File: config.mk
export PLATFORM = asap7
export DESIGN_NAME = rf_wr_arbiter
export DESIGN_NICKNAME = d
export VERILOG_FILES = /design/src/rtl/rf_wr_arbiter.sv
export SDC_FILE = /design/constraint.sdc
export NUM_CORES = 1
export LEC_CHECK = 0
export BUFFER_PORTS_ARGS = -buffer_cell BUFx2_ASAP7_75t_R
export CAP_MARGIN = 5
export CORE_UTILIZATION = 30
export CORNER = BC
export CTS_CLUSTER_DIAMETER = 50
export DETAILED_ROUTE_END_ITERATION = 16
export PLACE_DENSITY = 0.56
export SYNTH_ARGS = -nofsm -noshare
export SYNTH_HDL_FRONTEND = slang
export SYNTH_SLANG_ARGS = --single-unit
File: constraint.sdc
# times in ps, capacitances in fF
create_clock -name clk -period 430 [get_ports clk]
set_clock_uncertainty 20 [all_clocks]
set_input_delay 86 -clock clk [delete_from_list [all_inputs] [get_ports clk]]
set_output_delay 86 -clock clk [all_outputs]
set_load 2 [all_outputs]
File: src/rtl/rf_wr_arbiter.sv
// rf_wr_arbiter: shares the register bank write port between ALU and LSU.
// One holding register per requester, round-robin drain into a write stage.
module rf_wr_arbiter #(
  parameter int DW = 32,
  parameter int AW = 5
) (
  input  logic          clk,
  input  logic          rst,
  input  logic          alu_valid,
  input  logic [AW-1:0] alu_rd,
  input  logic [DW-1:0] alu_data,
  output logic          alu_ready,
  input  logic          lsu_valid,
  input  logic [AW-1:0] lsu_rd,
  input  logic [DW-1:0] lsu_data,
  output logic          lsu_ready,
  input  logic          flush,
  input  logic [AW-1:0] DIR_A,
  input  logic [AW-1:0] DIR_B,
  output logic          REG_WR,
  output logic [AW-1:0] DIR_WR,
  output logic [DW-1:0] DI,
  output logic          pend_a,
  output logic          pend_b
);

  logic          alu_hv_q, alu_hv_d;
  logic [AW-1:0] alu_rd_q, alu_rd_d;
  logic [DW-1:0] alu_dt_q, alu_dt_d;
  logic          lsu_hv_q, lsu_hv_d;
  logic [AW-1:0] lsu_rd_q, lsu_rd_d;
  logic [DW-1:0] lsu_dt_q, lsu_dt_d;
  logic          rr_q, rr_d;
  logic          wr_q, wr_d;
  logic [AW-1:0] dir_q, dir_d;
  logic [DW-1:0] di_q, di_d;

  logic grant_alu, grant_lsu;
  logic cap_alu, cap_lsu;

  // Round-robin grant and handshake readiness (rr=1 prefers LSU).
  always_comb begin
    grant_alu = alu_hv_q & (~lsu_hv_q | ~rr_q);
    grant_lsu = lsu_hv_q & (~alu_hv_q | rr_q);
    alu_ready = ~rst & (~alu_hv_q | grant_alu);
    lsu_ready = ~rst & (~lsu_hv_q | grant_lsu);
    cap_alu   = alu_valid & alu_ready & (alu_rd != '0);
    cap_lsu   = lsu_valid & lsu_ready & (lsu_rd != '0);
  end

  // Next state for holds, arbiter pointer and write stage.
  always_comb begin
    alu_hv_d = alu_hv_q;
    alu_rd_d = alu_rd_q;
    alu_dt_d = alu_dt_q;
    lsu_hv_d = lsu_hv_q;
    lsu_rd_d = lsu_rd_q;
    lsu_dt_d = lsu_dt_q;
    rr_d     = rr_q;
    wr_d     = grant_alu | grant_lsu;
    dir_d    = dir_q;
    di_d     = di_q;

    if (grant_alu) begin
      alu_hv_d = 1'b0;
      rr_d     = 1'b1;
      dir_d    = alu_rd_q;
      di_d     = alu_dt_q;
    end
    if (grant_lsu) begin
      lsu_hv_d = 1'b0;
      rr_d     = 1'b0;
      dir_d    = lsu_rd_q;
      di_d     = lsu_dt_q;
    end

    if (cap_alu) begin
      alu_hv_d = 1'b1;
      alu_rd_d = alu_rd;
      alu_dt_d = alu_data;
    end
    if (cap_lsu) begin
      lsu_hv_d = 1'b1;
      lsu_rd_d = lsu_rd;
      lsu_dt_d = lsu_data;
    end

    // Flush wins over refill; the grant made this cycle still completes.
    if (flush) begin
      alu_hv_d = 1'b0;
      lsu_hv_d = 1'b0;
    end
  end

  // State registers with asynchronous reset.
  always_ff @(posedge clk or posedge rst) begin
    if (rst) begin
      alu_hv_q <= 1'b0;
      alu_rd_q <= '0;
      alu_dt_q <= '0;
      lsu_hv_q <= 1'b0;
      lsu_rd_q <= '0;
      lsu_dt_q <= '0;
      rr_q     <= 1'b1;
      wr_q     <= 1'b0;
      dir_q    <= '0;
      di_q     <= '0;
    end else begin
      alu_hv_q <= alu_hv_d;
      alu_rd_q <= alu_rd_d;
      alu_dt_q <= alu_dt_d;
      lsu_hv_q <= lsu_hv_d;
      lsu_rd_q <= lsu_rd_d;
      lsu_dt_q <= lsu_dt_d;
      rr_q     <= rr_d;
      wr_q     <= wr_d;
      dir_q    <= dir_d;
      di_q     <= di_d;
    end
  end

  // Pending-write lookup over both holds and the write stage.
  always_comb begin
    pend_a = (DIR_A != '0) &&
             ((alu_hv_q && alu_rd_q == DIR_A) ||
              (lsu_hv_q && lsu_rd_q == DIR_A) ||
              (wr_q && dir_q == DIR_A));
    pend_b = (DIR_B != '0) &&
             ((alu_hv_q && alu_rd_q == DIR_B) ||
              (lsu_hv_q && lsu_rd_q == DIR_B) ||
              (wr_q && dir_q == DIR_B));
  end

  assign REG_WR = wr_q;
  assign DIR_WR = dir_q;
  assign DI     = di_q;

endmodule
==> results of run 1 <==
-- flip-flops by register name, indices dropped and copies added, names as in the netlist --
register and cells:
alu_hv_q 1, DIR_WR 5, alu_rd_q 5, REG_WR 1
alu_dt_q 32, DI 32, rr_q 1, lsu_hv_q 1
lsu_rd_q 5, lsu_dt_q 32
-- worst max-delay path by stage --
stage                               startpoint                       to  slack (ps)  cells after the start
after floorplan                            rst  lsu_dt_q[0]$_DFFE_PP0P_          43                      7
after global placement                     rst  lsu_dt_q[9]$_DFFE_PP0P_         113                      5
after detailed placement                   rst  lsu_rd_q[3]$_DFFE_PP0P_         116                      5
after CTS                 alu_hv_q$_DFFE_PP0P_                   pend_b          76                      5
after global routing      alu_hv_q$_DFFE_PP0P_                   pend_b          67                      5
final                     alu_hv_q$_DFFE_PP0P_                   pend_b          76                      5
-- cells in the mapped netlist, drive strengths merged (3+ instances only) --
| cell | instances | share of area |
|---|---|---|
| INV | 116 | 0.057 |
| DFFASRHQN | 115 | 0.49 |
| OA21 | 73 | 0.084 |
| BUF | 47 | 0.047 |
| OA211 | 40 | 0.052 |
| AO21 | 39 | 0.038 |
| OR2 | 38 | 0.037 |
| AO221 | 37 | 0.061 |
| OAI21 | 37 | 0.048 |
| XOR2 | 28 | 0.050 |
| AND4 | 8 | 0.0093 |
| AND2 | 4 | 0.0046 |
| AO32 | 4 | 0.0052 |
| OR5 | 4 | 0.0052 |
| AOI21 | 3 | 0.0039 |
| NAND2 | 3 | 0.0036 |
-- power by group --
group	internal, mW	total [mW]	switching, mW
clock network	0.328	0.493	0.164
logic	0.177	0.325	0.148
registers	0.445	0.505	0.0599
total	0.950	1.32	0.373
-- area by class of cell --
cell class              count  area [sq um]
clock buffers              26          5.07
clock inverters             2         0.146
fillers                  1462           183
inverters                 116          5.10
multi-input cells         320          36.2
flip-flops and latches    115          43.6
well taps                 126          3.67
tie cells                 115          5.03
repair buffers            141          10.4
-- metrics by stage --
stage                util  cell area [sq um]
finish              0.374                109
floorplan               -               94.1
detailed placement  0.356                104
global route        0.374                109
CTS                 0.374                109
global placement    0.356                104
-- metal layers --
metal / up-vias / part of all wire
M3: 350 / 0.49
M2: 3566 / 0.39
M6: 0 / 0
M7: - / 0
M5: 0 / 0.040
M1: 2364 / -
M4: 80 / 0.082
-- kinds of logic (layout without fill, tap and decap cells) --
| family | after synthesis | in the layout | share of synthesized area |
|---|---|---|---|
| AO/OA/AOI/OAI | 233 | 233 | 0.293 |
| XOR/XNOR | 28 | 28 | 0.0504 |
| buffers and inverters | 163 | 285 | 0.104 |
| flip-flops | 115 | 115 | 0.489 |
| other | 1 | 115 | 0.000491 |
| AND/OR/NAND/NOR | 59 | 59 | 0.0629 |
-- worst max-delay path: cells and delay by family, from the launching register on --
kind,cells,cell delay [ps]
AOI/OAI and AO/OA,3,56
DFF,1,76
buffers and inverters,2,51
==> run_results.csv, run 1 <==
group,metric,value,unit
run_status,status,"complete, no violations",
cts,cts_setup_buffers,0,
sta,setup-tns-final,0,ps
global_routing,grt.total_usage,0.0701,
worst_setup_path,r2r_slack,129,ps
sta,fin_crit_sh,0.823,
routing,dr_wl_m3,1010,um
routing,viasPerCell,6.62,
sta,max_clock_freq,2.83,GHz
worst_setup_path,crit_arrival,248,ps
final_layout,drive_above_1_share,0.426,
sta,fin_ws,76.3,ps
worst_setup_path,critPathCaptureType,"primary output",
routing,m4_length,172,um
worst_setup_path,cp-start-kind,"flip-flop",
cts,numCtsBuffers,17,
routing,drt-wirelength-per-cell,2.17,um
cts,insertion_delay,61,ps
global_routing,busiest_layer,"M2",
global_routing,gr-total-overflow,0,
power_and_ir_drop,power_density,12100,nW/um^2
synth,ys_ff_latch,115,
sta,worst_pin_slew,190,ps
global_routing,grt_start_max_net_pins,52,
cts,ctsHoldBuffers,0,
die,die_h,19.2,um
routing,drt_iter0_drc,186,
worst_setup_path,crit_required,324,ps
worst_hold_path,holdPathStages,2,
synth,ys.flop_type,"DFFASRHQNx1",
final_layout,final_nets,915,
final_layout,syn_to_final_growth,22.7,%
final_layout,stdcell_count,961,
synth,synth_cell_type_count,26,
worst_hold_path,holdCritPathClass,"in -> reg",
synth,ys_warn_count,1,
worst_setup_path,rr_worst_depth,6,
die,pin_count,131,
global_routing,grt_pass1_vias,5809,
global_routing,grt_use_m3,0.139,
worst_setup_path,criticalPathCategory,"reg -> out",
routing,routed_wl,2090,um
placed_design,placedCellCount,933,
die,core_area,292,sq um
synth,synth_cells,599,
synth,synth_seq_area_share,0.489,
worst_setup_path,r2r-start,"alu_hv_q$_DFFE_PP0P_",
sta,hold_viol,0,
global_routing,use_m4,0.0219,
synth,avgSynthCellArea,0.149,sq um
sta,finalMaxSlewViolations,0,
placed_design,gp_congestion,0.539,
sta,min_period,354,ps
worst_setup_path,max_stage_delay,76,ps
worst_hold_path,worstHoldStart,"flush",
placed_design,hpwl,1430,um
cts,cts_max_path_buffers,2,
die,dieArea,370,sq um
worst_setup_path,cp_max_fo,20,
worst_hold_path,hold_end,"alu_hv_q$_DFFE_PP0P_",
global_routing,globalRoutem2Util,0.159,
sta,timing.hold.ws,13.7,ps
cts,clkSlewWorstSetupHoldPaths,10,ps
power_and_ir_drop,leakagePower,52.4,nW
sta,slew_headroom,0.407,
die,initial_core_util,0.305,
cts,numClockSinks,115,
synth,async_flop_share,1.00,
worst_setup_path,worstPathCellList,"BUFx3, AOI21x1, OA211x2, OA21x2, BUFx2",
routing,wl_m2,819,um
routing,via_count,6360,
die,std_cell_rows,63,
worst_setup_path,crit_slowest_cell,"DFFASRHQNx1",
routing,detail-route-antenna-nets,0,
final_layout,final_common_cell,"BUFx2",
synth,syn_area,89.1,sq um
placed_design,io_buffers,130,
cts,cts_max_level,4,
run,max_cap_violations,0,
cts,root_buffer,"BUFx4",
final_layout,n_antenna_cell,0,
die,dieWidth,19.2,um
power_and_ir_drop,vdd_drop_max,2.90,mV
routing,first_pass_iters,4,
cts,ctsResizeCount,0,
routing,route.detailed.drc,0,
power_and_ir_drop,report.power.total,1.32,mW
sta,grt_setup_unrepaired,"false",
worst_setup_path,reg2reg_to,"alu_dt_q[22]$_DFFE_PP0P_",
cts,cts_tree,"done",
global_routing,grt_pass1_wl,3180,um
sta,setup_violations,0,
placed_design,post-place-ws,116,ps
final_layout,final_cell_mix,"131 x BUFx2, 115 x DFFASRHQNx1, 115 x TIEHIx1, 115 x INVx1, 73 x OA21x2",
(Power assumes the default switching activity.)
==> inputs of run 2 (changes only) <==
clock period = 350 ps   (was 430 ps; I/O delays follow)
==> run 2 against run 1 <==
Die area unchanged. Combinational power up 27%. Worst hold slack worse by 10 ps. Core utilization up 1.3 points. Clock power up 18%. Non-clock buffer count up 52. Sequential power up 23%. First-iteration DRC count down 17%. Critical path depth unchanged. Register-to-register slack worse by 43 ps. Cell count up 5.8%. Sequential share of layout area down 1.3 points. Largest power group unchanged. Highest routed layer unchanged.
==> run_results.csv, run 2 (same netlist as run 1, synthesis figures left out) <==
group,metric,value,unit
run,max_cap_violations,0,
worst_setup_path,crit_arrival,222,ps
global_routing,grt_pass1_wl,3310,um
die,dieWidth,19.2,um
worst_setup_path,crit_required,260,ps
worst_setup_path,path_delay_family,"compound AO/OA/AOI/OAI gates",
power_and_ir_drop,leakagePower,54.6,nW
cts,ctsResizeCount,0,
cts,clkSlewWorstSetupHoldPaths,12,ps
sta,grt_setup_unrepaired,"false",
power_and_ir_drop,clock_power_share,0.361,
power_and_ir_drop,sw_frac_of_total,0.313,
routing,detail-route-antenna-nets,0,
routing,drt-wirelength-per-cell,2.11,um
global_routing,gr-total-overflow,0,
cts,root_buffer,"BUFx4",
cts,cts_max_level,4,
die,core_area,292,sq um
die,die_h,19.2,um
sta,finalMaxSlewViolations,0,
global_routing,grt_pass1_vias,6150,
sta,setup-tns-final,0,ps
global_routing,grt.total_usage,0.0720,
cts,cts_setup_buffers,0,
worst_setup_path,critPathCaptureType,"primary output",
cts,cts_tree,"done",
worst_setup_path,worstPathCellList,"XOR2x2, OA211x2, AO32x1, OA21x2, BUFx2",
power_and_ir_drop,p_switching,0.505,mW
sta,hold_viol,0,
sta,fin_crit_sh,0.893,
power_and_ir_drop,seqPwrFrac,0.383,
placed_design,post-place-ws,74.7,ps
worst_setup_path,cp-start-kind,"flip-flop",
worst_setup_path,crit_slowest_cell,"DFFASRHQNx1",
sta,setup_violations,0,
cts,numCtsBuffers,17,
placed_design,gp_congestion,0.545,
die,dieArea,370,sq um
run_status,status,"complete, no violations",
cts,numClockSinks,115,
sta,fin_ws,37.6,ps
routing,via_count,6571,
final_layout,syn_to_final_growth,26.9,%
worst_setup_path,criticalPathCategory,"reg -> out",
final_layout,drive_above_1_share,0.462,
routing,drt_iter0_drc,154,
global_routing,grt_start_max_net_pins,108,
sta,min_period,312,ps
worst_setup_path,cp_num_buf_inv,1,
worst_hold_path,holdCritPathClass,"in -> reg",
sta,worst_pin_slew,212,ps
final_layout,final_nets,967,
sta,max_clock_freq,3.20,GHz
die,initial_core_util,0.305,
routing,route.detailed.drc,0,
placed_design,hpwl,1430,um
final_layout,final_cell_mix,"179 x BUFx2, 115 x DFFASRHQNx1, 115 x TIEHIx1, 115 x INVx1, 73 x OA21x2",
die,pin_count,131,
final_layout,final_common_cell,"BUFx2",
placed_design,io_buffers,130,
die,std_cell_rows,63,
routing,first_pass_iters,4,
power_and_ir_drop,intPower,1.11,mW
final_layout,n_antenna_cell,0,
cts,cts_max_path_buffers,2,
worst_setup_path,cp_max_fo,4,
power_and_ir_drop,vdd_drop_max,3.51,mV
sta,slew_headroom,0.338,
power_and_ir_drop,power_density,14300,nW/um^2
cts,ctsHoldBuffers,29,
sta,timing.hold.ws,3.68,ps
routing,routed_wl,2150,um
routing,viasPerCell,6.46,
worst_setup_path,max_stage_delay,55,ps
power_and_ir_drop,pwr-share-comb,0.256,
cts,insertion_delay,62,ps
[run 2: power by group through the flow]
| stage | sequential (mW) | combinational, mW | clock (mW) |
|---|---|---|---|
| after floorplan | 0.615 | 0.317 | 0 |
| after global placement | 0.628 | 0.403 | 0 |
| after detailed placement | 0.629 | 0.405 | 0 |
| after CTS | 0.620 | 0.413 | 0.591 |
| after global routing | 0.626 | 0.437 | 0.605 |
| final | 0.619 | 0.414 | 0.582 |
[run 2: worst reg2reg max path, stage delays in order, from the launching register on]
cell and delay (ps):
DFFASRHQNx1 77, OR3x1 29, AND4x2 70, OR2x2 38
OA21x2 16
[run 2: area by class of cell]
| cell class | instances | area [sq um] |
|---|---|---|
| well taps | 126 | 3.67 |
| fillers | 1542 | 179 |
| inverters | 116 | 5.10 |
| tie cells | 115 | 5.03 |
| repair buffers | 193 | 14.3 |
| multi-input cells | 320 | 36.2 |
| flip-flops and latches | 115 | 43.6 |
| clock buffers | 20 | 3.95 |
| clock inverters | 12 | 1.14 |
[run 2: final timing paths]
kind	from	endpoint	slack [ps]	cells past startpoint
min reg2reg	DI[3]$_DFFE_PP0P_	DI[3]$_DFFE_PP0P_	18	1
max	DIR_WR[0]$_DFFE_PP0P_	pend_b	38	5
max reg2reg	lsu_hv_q$_DFFE_PP0P_	alu_dt_q[19]$_DFFE_PP0P_	87	4
min in group asynchronous	rst	lsu_rd_q[2]$_DFFE_PP0P_	6	3
min	lsu_data[23]	lsu_dt_q[23]$_DFFE_PP0P_	4	2
max in group asynchronous	rst	alu_dt_q[7]$_DFFE_PP0P_	199	4
[run 2: routing by layer]
layer  wire, um  global-route usage
M7            0                   0
M3         1050               0.144
M5           78              0.0245
M2          847               0.164
M4          170              0.0196
M6            0                   0
[run 2: metrics by stage]
| step | instance area, sq um | utilization | cells | total power, mW |
|---|---|---|---|---|
| 5_1_grt | 113 | 0.387 | 1017 | 1.67 |
| 3_5_place_dp | 104 | 0.357 | 936 | 1.03 |
| 4_1_cts | 112 | 0.382 | 997 | 1.62 |
| 3_3_place_gp | 104 | 0.357 | 936 | 1.03 |
| 6_report | 113 | 0.387 | 1017 | 1.61 |
| 2_1_floorplan | 94.1 | - | 713 | 0.932 |
==> inputs of run 3 (changes only) <==
--- a/config.mk
+++ b/config.mk
@@ -9,2 +9,3 @@
 export CAP_MARGIN = 5
+export CORE_MARGIN = 1
 export CORE_UTILIZATION = 30
==> constraint.sdc (replaced) <==
# times in ps, capacitances in fF
create_clock -name clk -period 350 [get_ports clk]
set_clock_uncertainty 20 [all_clocks]
set_input_delay 35 -clock clk [delete_from_list [all_inputs] [get_ports clk]]
set_output_delay 35 -clock clk [all_outputs]
set_load 2 [all_outputs]
==> run 3 against run 2 <==
Critical endpoint unchanged. Setup slack improved by 24 ps. Combinational power rose by 18%. Die area did not move. Sequential share of layout area fell by 4.1 points. Worst hold slack got worse by 1.2 ps. Non-clock buffer count rose by 185. Design area rose by 12%. First-iteration DRC count rose by 23%. Highest routed layer unchanged. Core utilization rose by 4.7 points. Flip-flop and latch count did not move. Clock power rose by 2%. Critical path type unchanged. Maximum frequency rose by 8.2%.
==> run_results.csv, run 3 (same netlist as run 1, synthesis figures left out) <==
group,metric,value,unit
worst_setup_path,critPathCaptureType,"primary output",
worst_hold_path,worstHoldStart,"lsu_data[14]",
global_routing,grt_pass1_vias,6923,
worst_setup_path,r2r_slack,66,ps
cts,root_buffer,"BUFx4",
final_layout,final_cell_mix,"369 x BUFx2, 115 x DFFASRHQNx1, 115 x TIEHIx1, 115 x INVx1, 73 x OA21x2",
cts,ctsHoldBuffers,194,
worst_setup_path,cp-start-kind,"flip-flop",
global_routing,gr-total-overflow,0,
cts,insertion_delay,61,ps
cts,numCtsBuffers,17,
cts,numClockSinks,115,
worst_setup_path,reg2reg_to,"alu_dt_q[27]$_DFFE_PP0P_",
sta,max_clock_freq,3.46,GHz
routing,via_count,7275,
worst_hold_path,holdPathStages,5,
run_status,status,"complete, no violations",
die,core_area,292,sq um
sta,finalMaxSlewViolations,0,
sta,min_period,289,ps
placed_design,hpwl,1510,um
die,dieWidth,19.2,um
routing,routed_wl,2270,um
die,initial_core_util,0.305,
routing,drt_iter0_drc,190,
power_and_ir_drop,vdd_drop_max,3.49,mV
cts,cts_max_path_buffers,2,
sta,fin_crit_sh,0.825,
worst_setup_path,rr_worst_depth,6,
routing,drt-wirelength-per-cell,1.89,um
worst_setup_path,criticalPathCategory,"reg -> out",
cts,ctsResizeCount,0,
cts,clkSlewWorstSetupHoldPaths,11,ps
sta,setup_violations,0,
die,die_h,19.2,um
final_layout,n_antenna_cell,0,
cts,cts_setup_buffers,0,
worst_setup_path,crit_required,295,ps
worst_hold_path,holdCritPathClass,"in -> reg",
routing,viasPerCell,6.06,
worst_hold_path,hold_end,"lsu_dt_q[14]$_DFFE_PP0P_",
die,std_cell_rows,63,
power_and_ir_drop,leakagePower,63.3,nW
sta,worst_pin_slew,143,ps
cts,cts_max_level,4,
routing,detail-route-antenna-nets,0,
routing,route.detailed.drc,0,
die,dieArea,370,sq um
power_and_ir_drop,power_density,13500,nW/um^2
placed_design,gp_congestion,0.546,
final_layout,syn_to_final_growth,42.2,%
sta,grt_setup_unrepaired,"false",
global_routing,grt.total_usage,0.0744,
final_layout,final_common_cell,"BUFx2",
sta,slew_headroom,0.552,
placed_design,io_buffers,130,
sta,hold_viol,0,
worst_setup_path,crit_arrival,234,ps
worst_setup_path,cp_max_fo,41,
cts,cts_tree,"done",
global_routing,grt_start_max_net_pins,86,
power_and_ir_drop,report.power.total,1.71,mW
worst_setup_path,r2r-start,"lsu_hv_q$_DFFE_PP0P_",
final_layout,drive_above_1_share,0.554,
final_layout,final_nets,1152,
routing,first_pass_iters,4,
sta,setup-tns-final,0,ps
global_routing,grt_pass1_wl,3450,um
die,pin_count,131,
run,max_cap_violations,0,
final_layout,final_util,0.433,
-- run 3: changes by cell type in the layout (fill, tap and decap cells not counted) --
| cell | previous run | this run |
|---|---|---|
| BUFx3 | 13 | 12 |
| BUFx2 | 179 | 369 |
| INVx5 | 7 | 0 |
| INVx4 | 4 | 0 |
| INVx3 | 2 | 3 |
| BUFx8 | 2 | 4 |
| BUFx12 | 1 | 3 |
-- run 3: layer usage --
metal | wire, um | up-vias | GRT usage
M3 | 1110 | 413 | 0.151
M1 | - | 2840 | -
M7 | 0 | - | 0
M4 | 191 | 78 | 0.0200
M5 | 80 | 0 | 0.0223
M6 | 0 | 0 | 0
M2 | 886 | 3944 | 0.170
-- run 3: where the power goes --
part	internal [mW]	switching, mW
logic	0.284	0.206
registers	0.547	0.0745
clock network	0.395	0.201
total	1.23	0.481
-- run 3: through the flow --
| step | hold WS (ps) | setup slack (ps) | instances | cell area, sq um |
|---|---|---|---|---|
| floorplan | 9.03 | 13.6 | 713 | 94.1 |
| global placement | 18.1 | 90.3 | 935 | 104 |
| detailed placement | 18.4 | 87.1 | 935 | 104 |
| CTS | -30.7 | 59.8 | 1159 | 124 |
| global route | 0.0777 | 51.3 | 1200 | 127 |
| finish | 2.52 | 61.3 | 1200 | 127 |
-- run 3: layout make-up --
| class | count | area (sq um) |
|---|---|---|
| Clock buffer | 28 | 5.06 |
| Clock inverter | 2 | 0.146 |
| Fill cell | 1617 | 165 |
| Inverter | 116 | 5.10 |
| Multi-Input combinational cell | 320 | 36.2 |
| Sequential cell | 115 | 43.6 |
| Tap cell | 126 | 3.67 |
| Tie cell | 115 | 5.03 |
| Timing Repair Buffer | 378 | 27.8 |
-- run 3: worst max path at each step --
stage	start	endpoint	slack, ps
final	alu_hv_q$_DFFE_PP0P_	pend_b	61
after global routing	alu_hv_q$_DFFE_PP0P_	pend_b	51
after CTS	alu_hv_q$_DFFE_PP0P_	pend_b	60
after detailed placement	lsu_hv_q$_DFFE_PP0P_	alu_dt_q[17]$_DFFE_PP0P_	87
after global placement	lsu_hv_q$_DFFE_PP0P_	alu_dt_q[16]$_DFFE_PP0P_	90
after floorplan	rst	lsu_dt_q[0]$_DFFE_PP0P_	14
-- run 3: critical path, cell delays in order, from the launching register on --
cell         delay [ps]
DFFASRHQNx1          53
BUFx3                39
AOI21x1              12
OA211x2              30
OA21x2               17
BUFx2                15
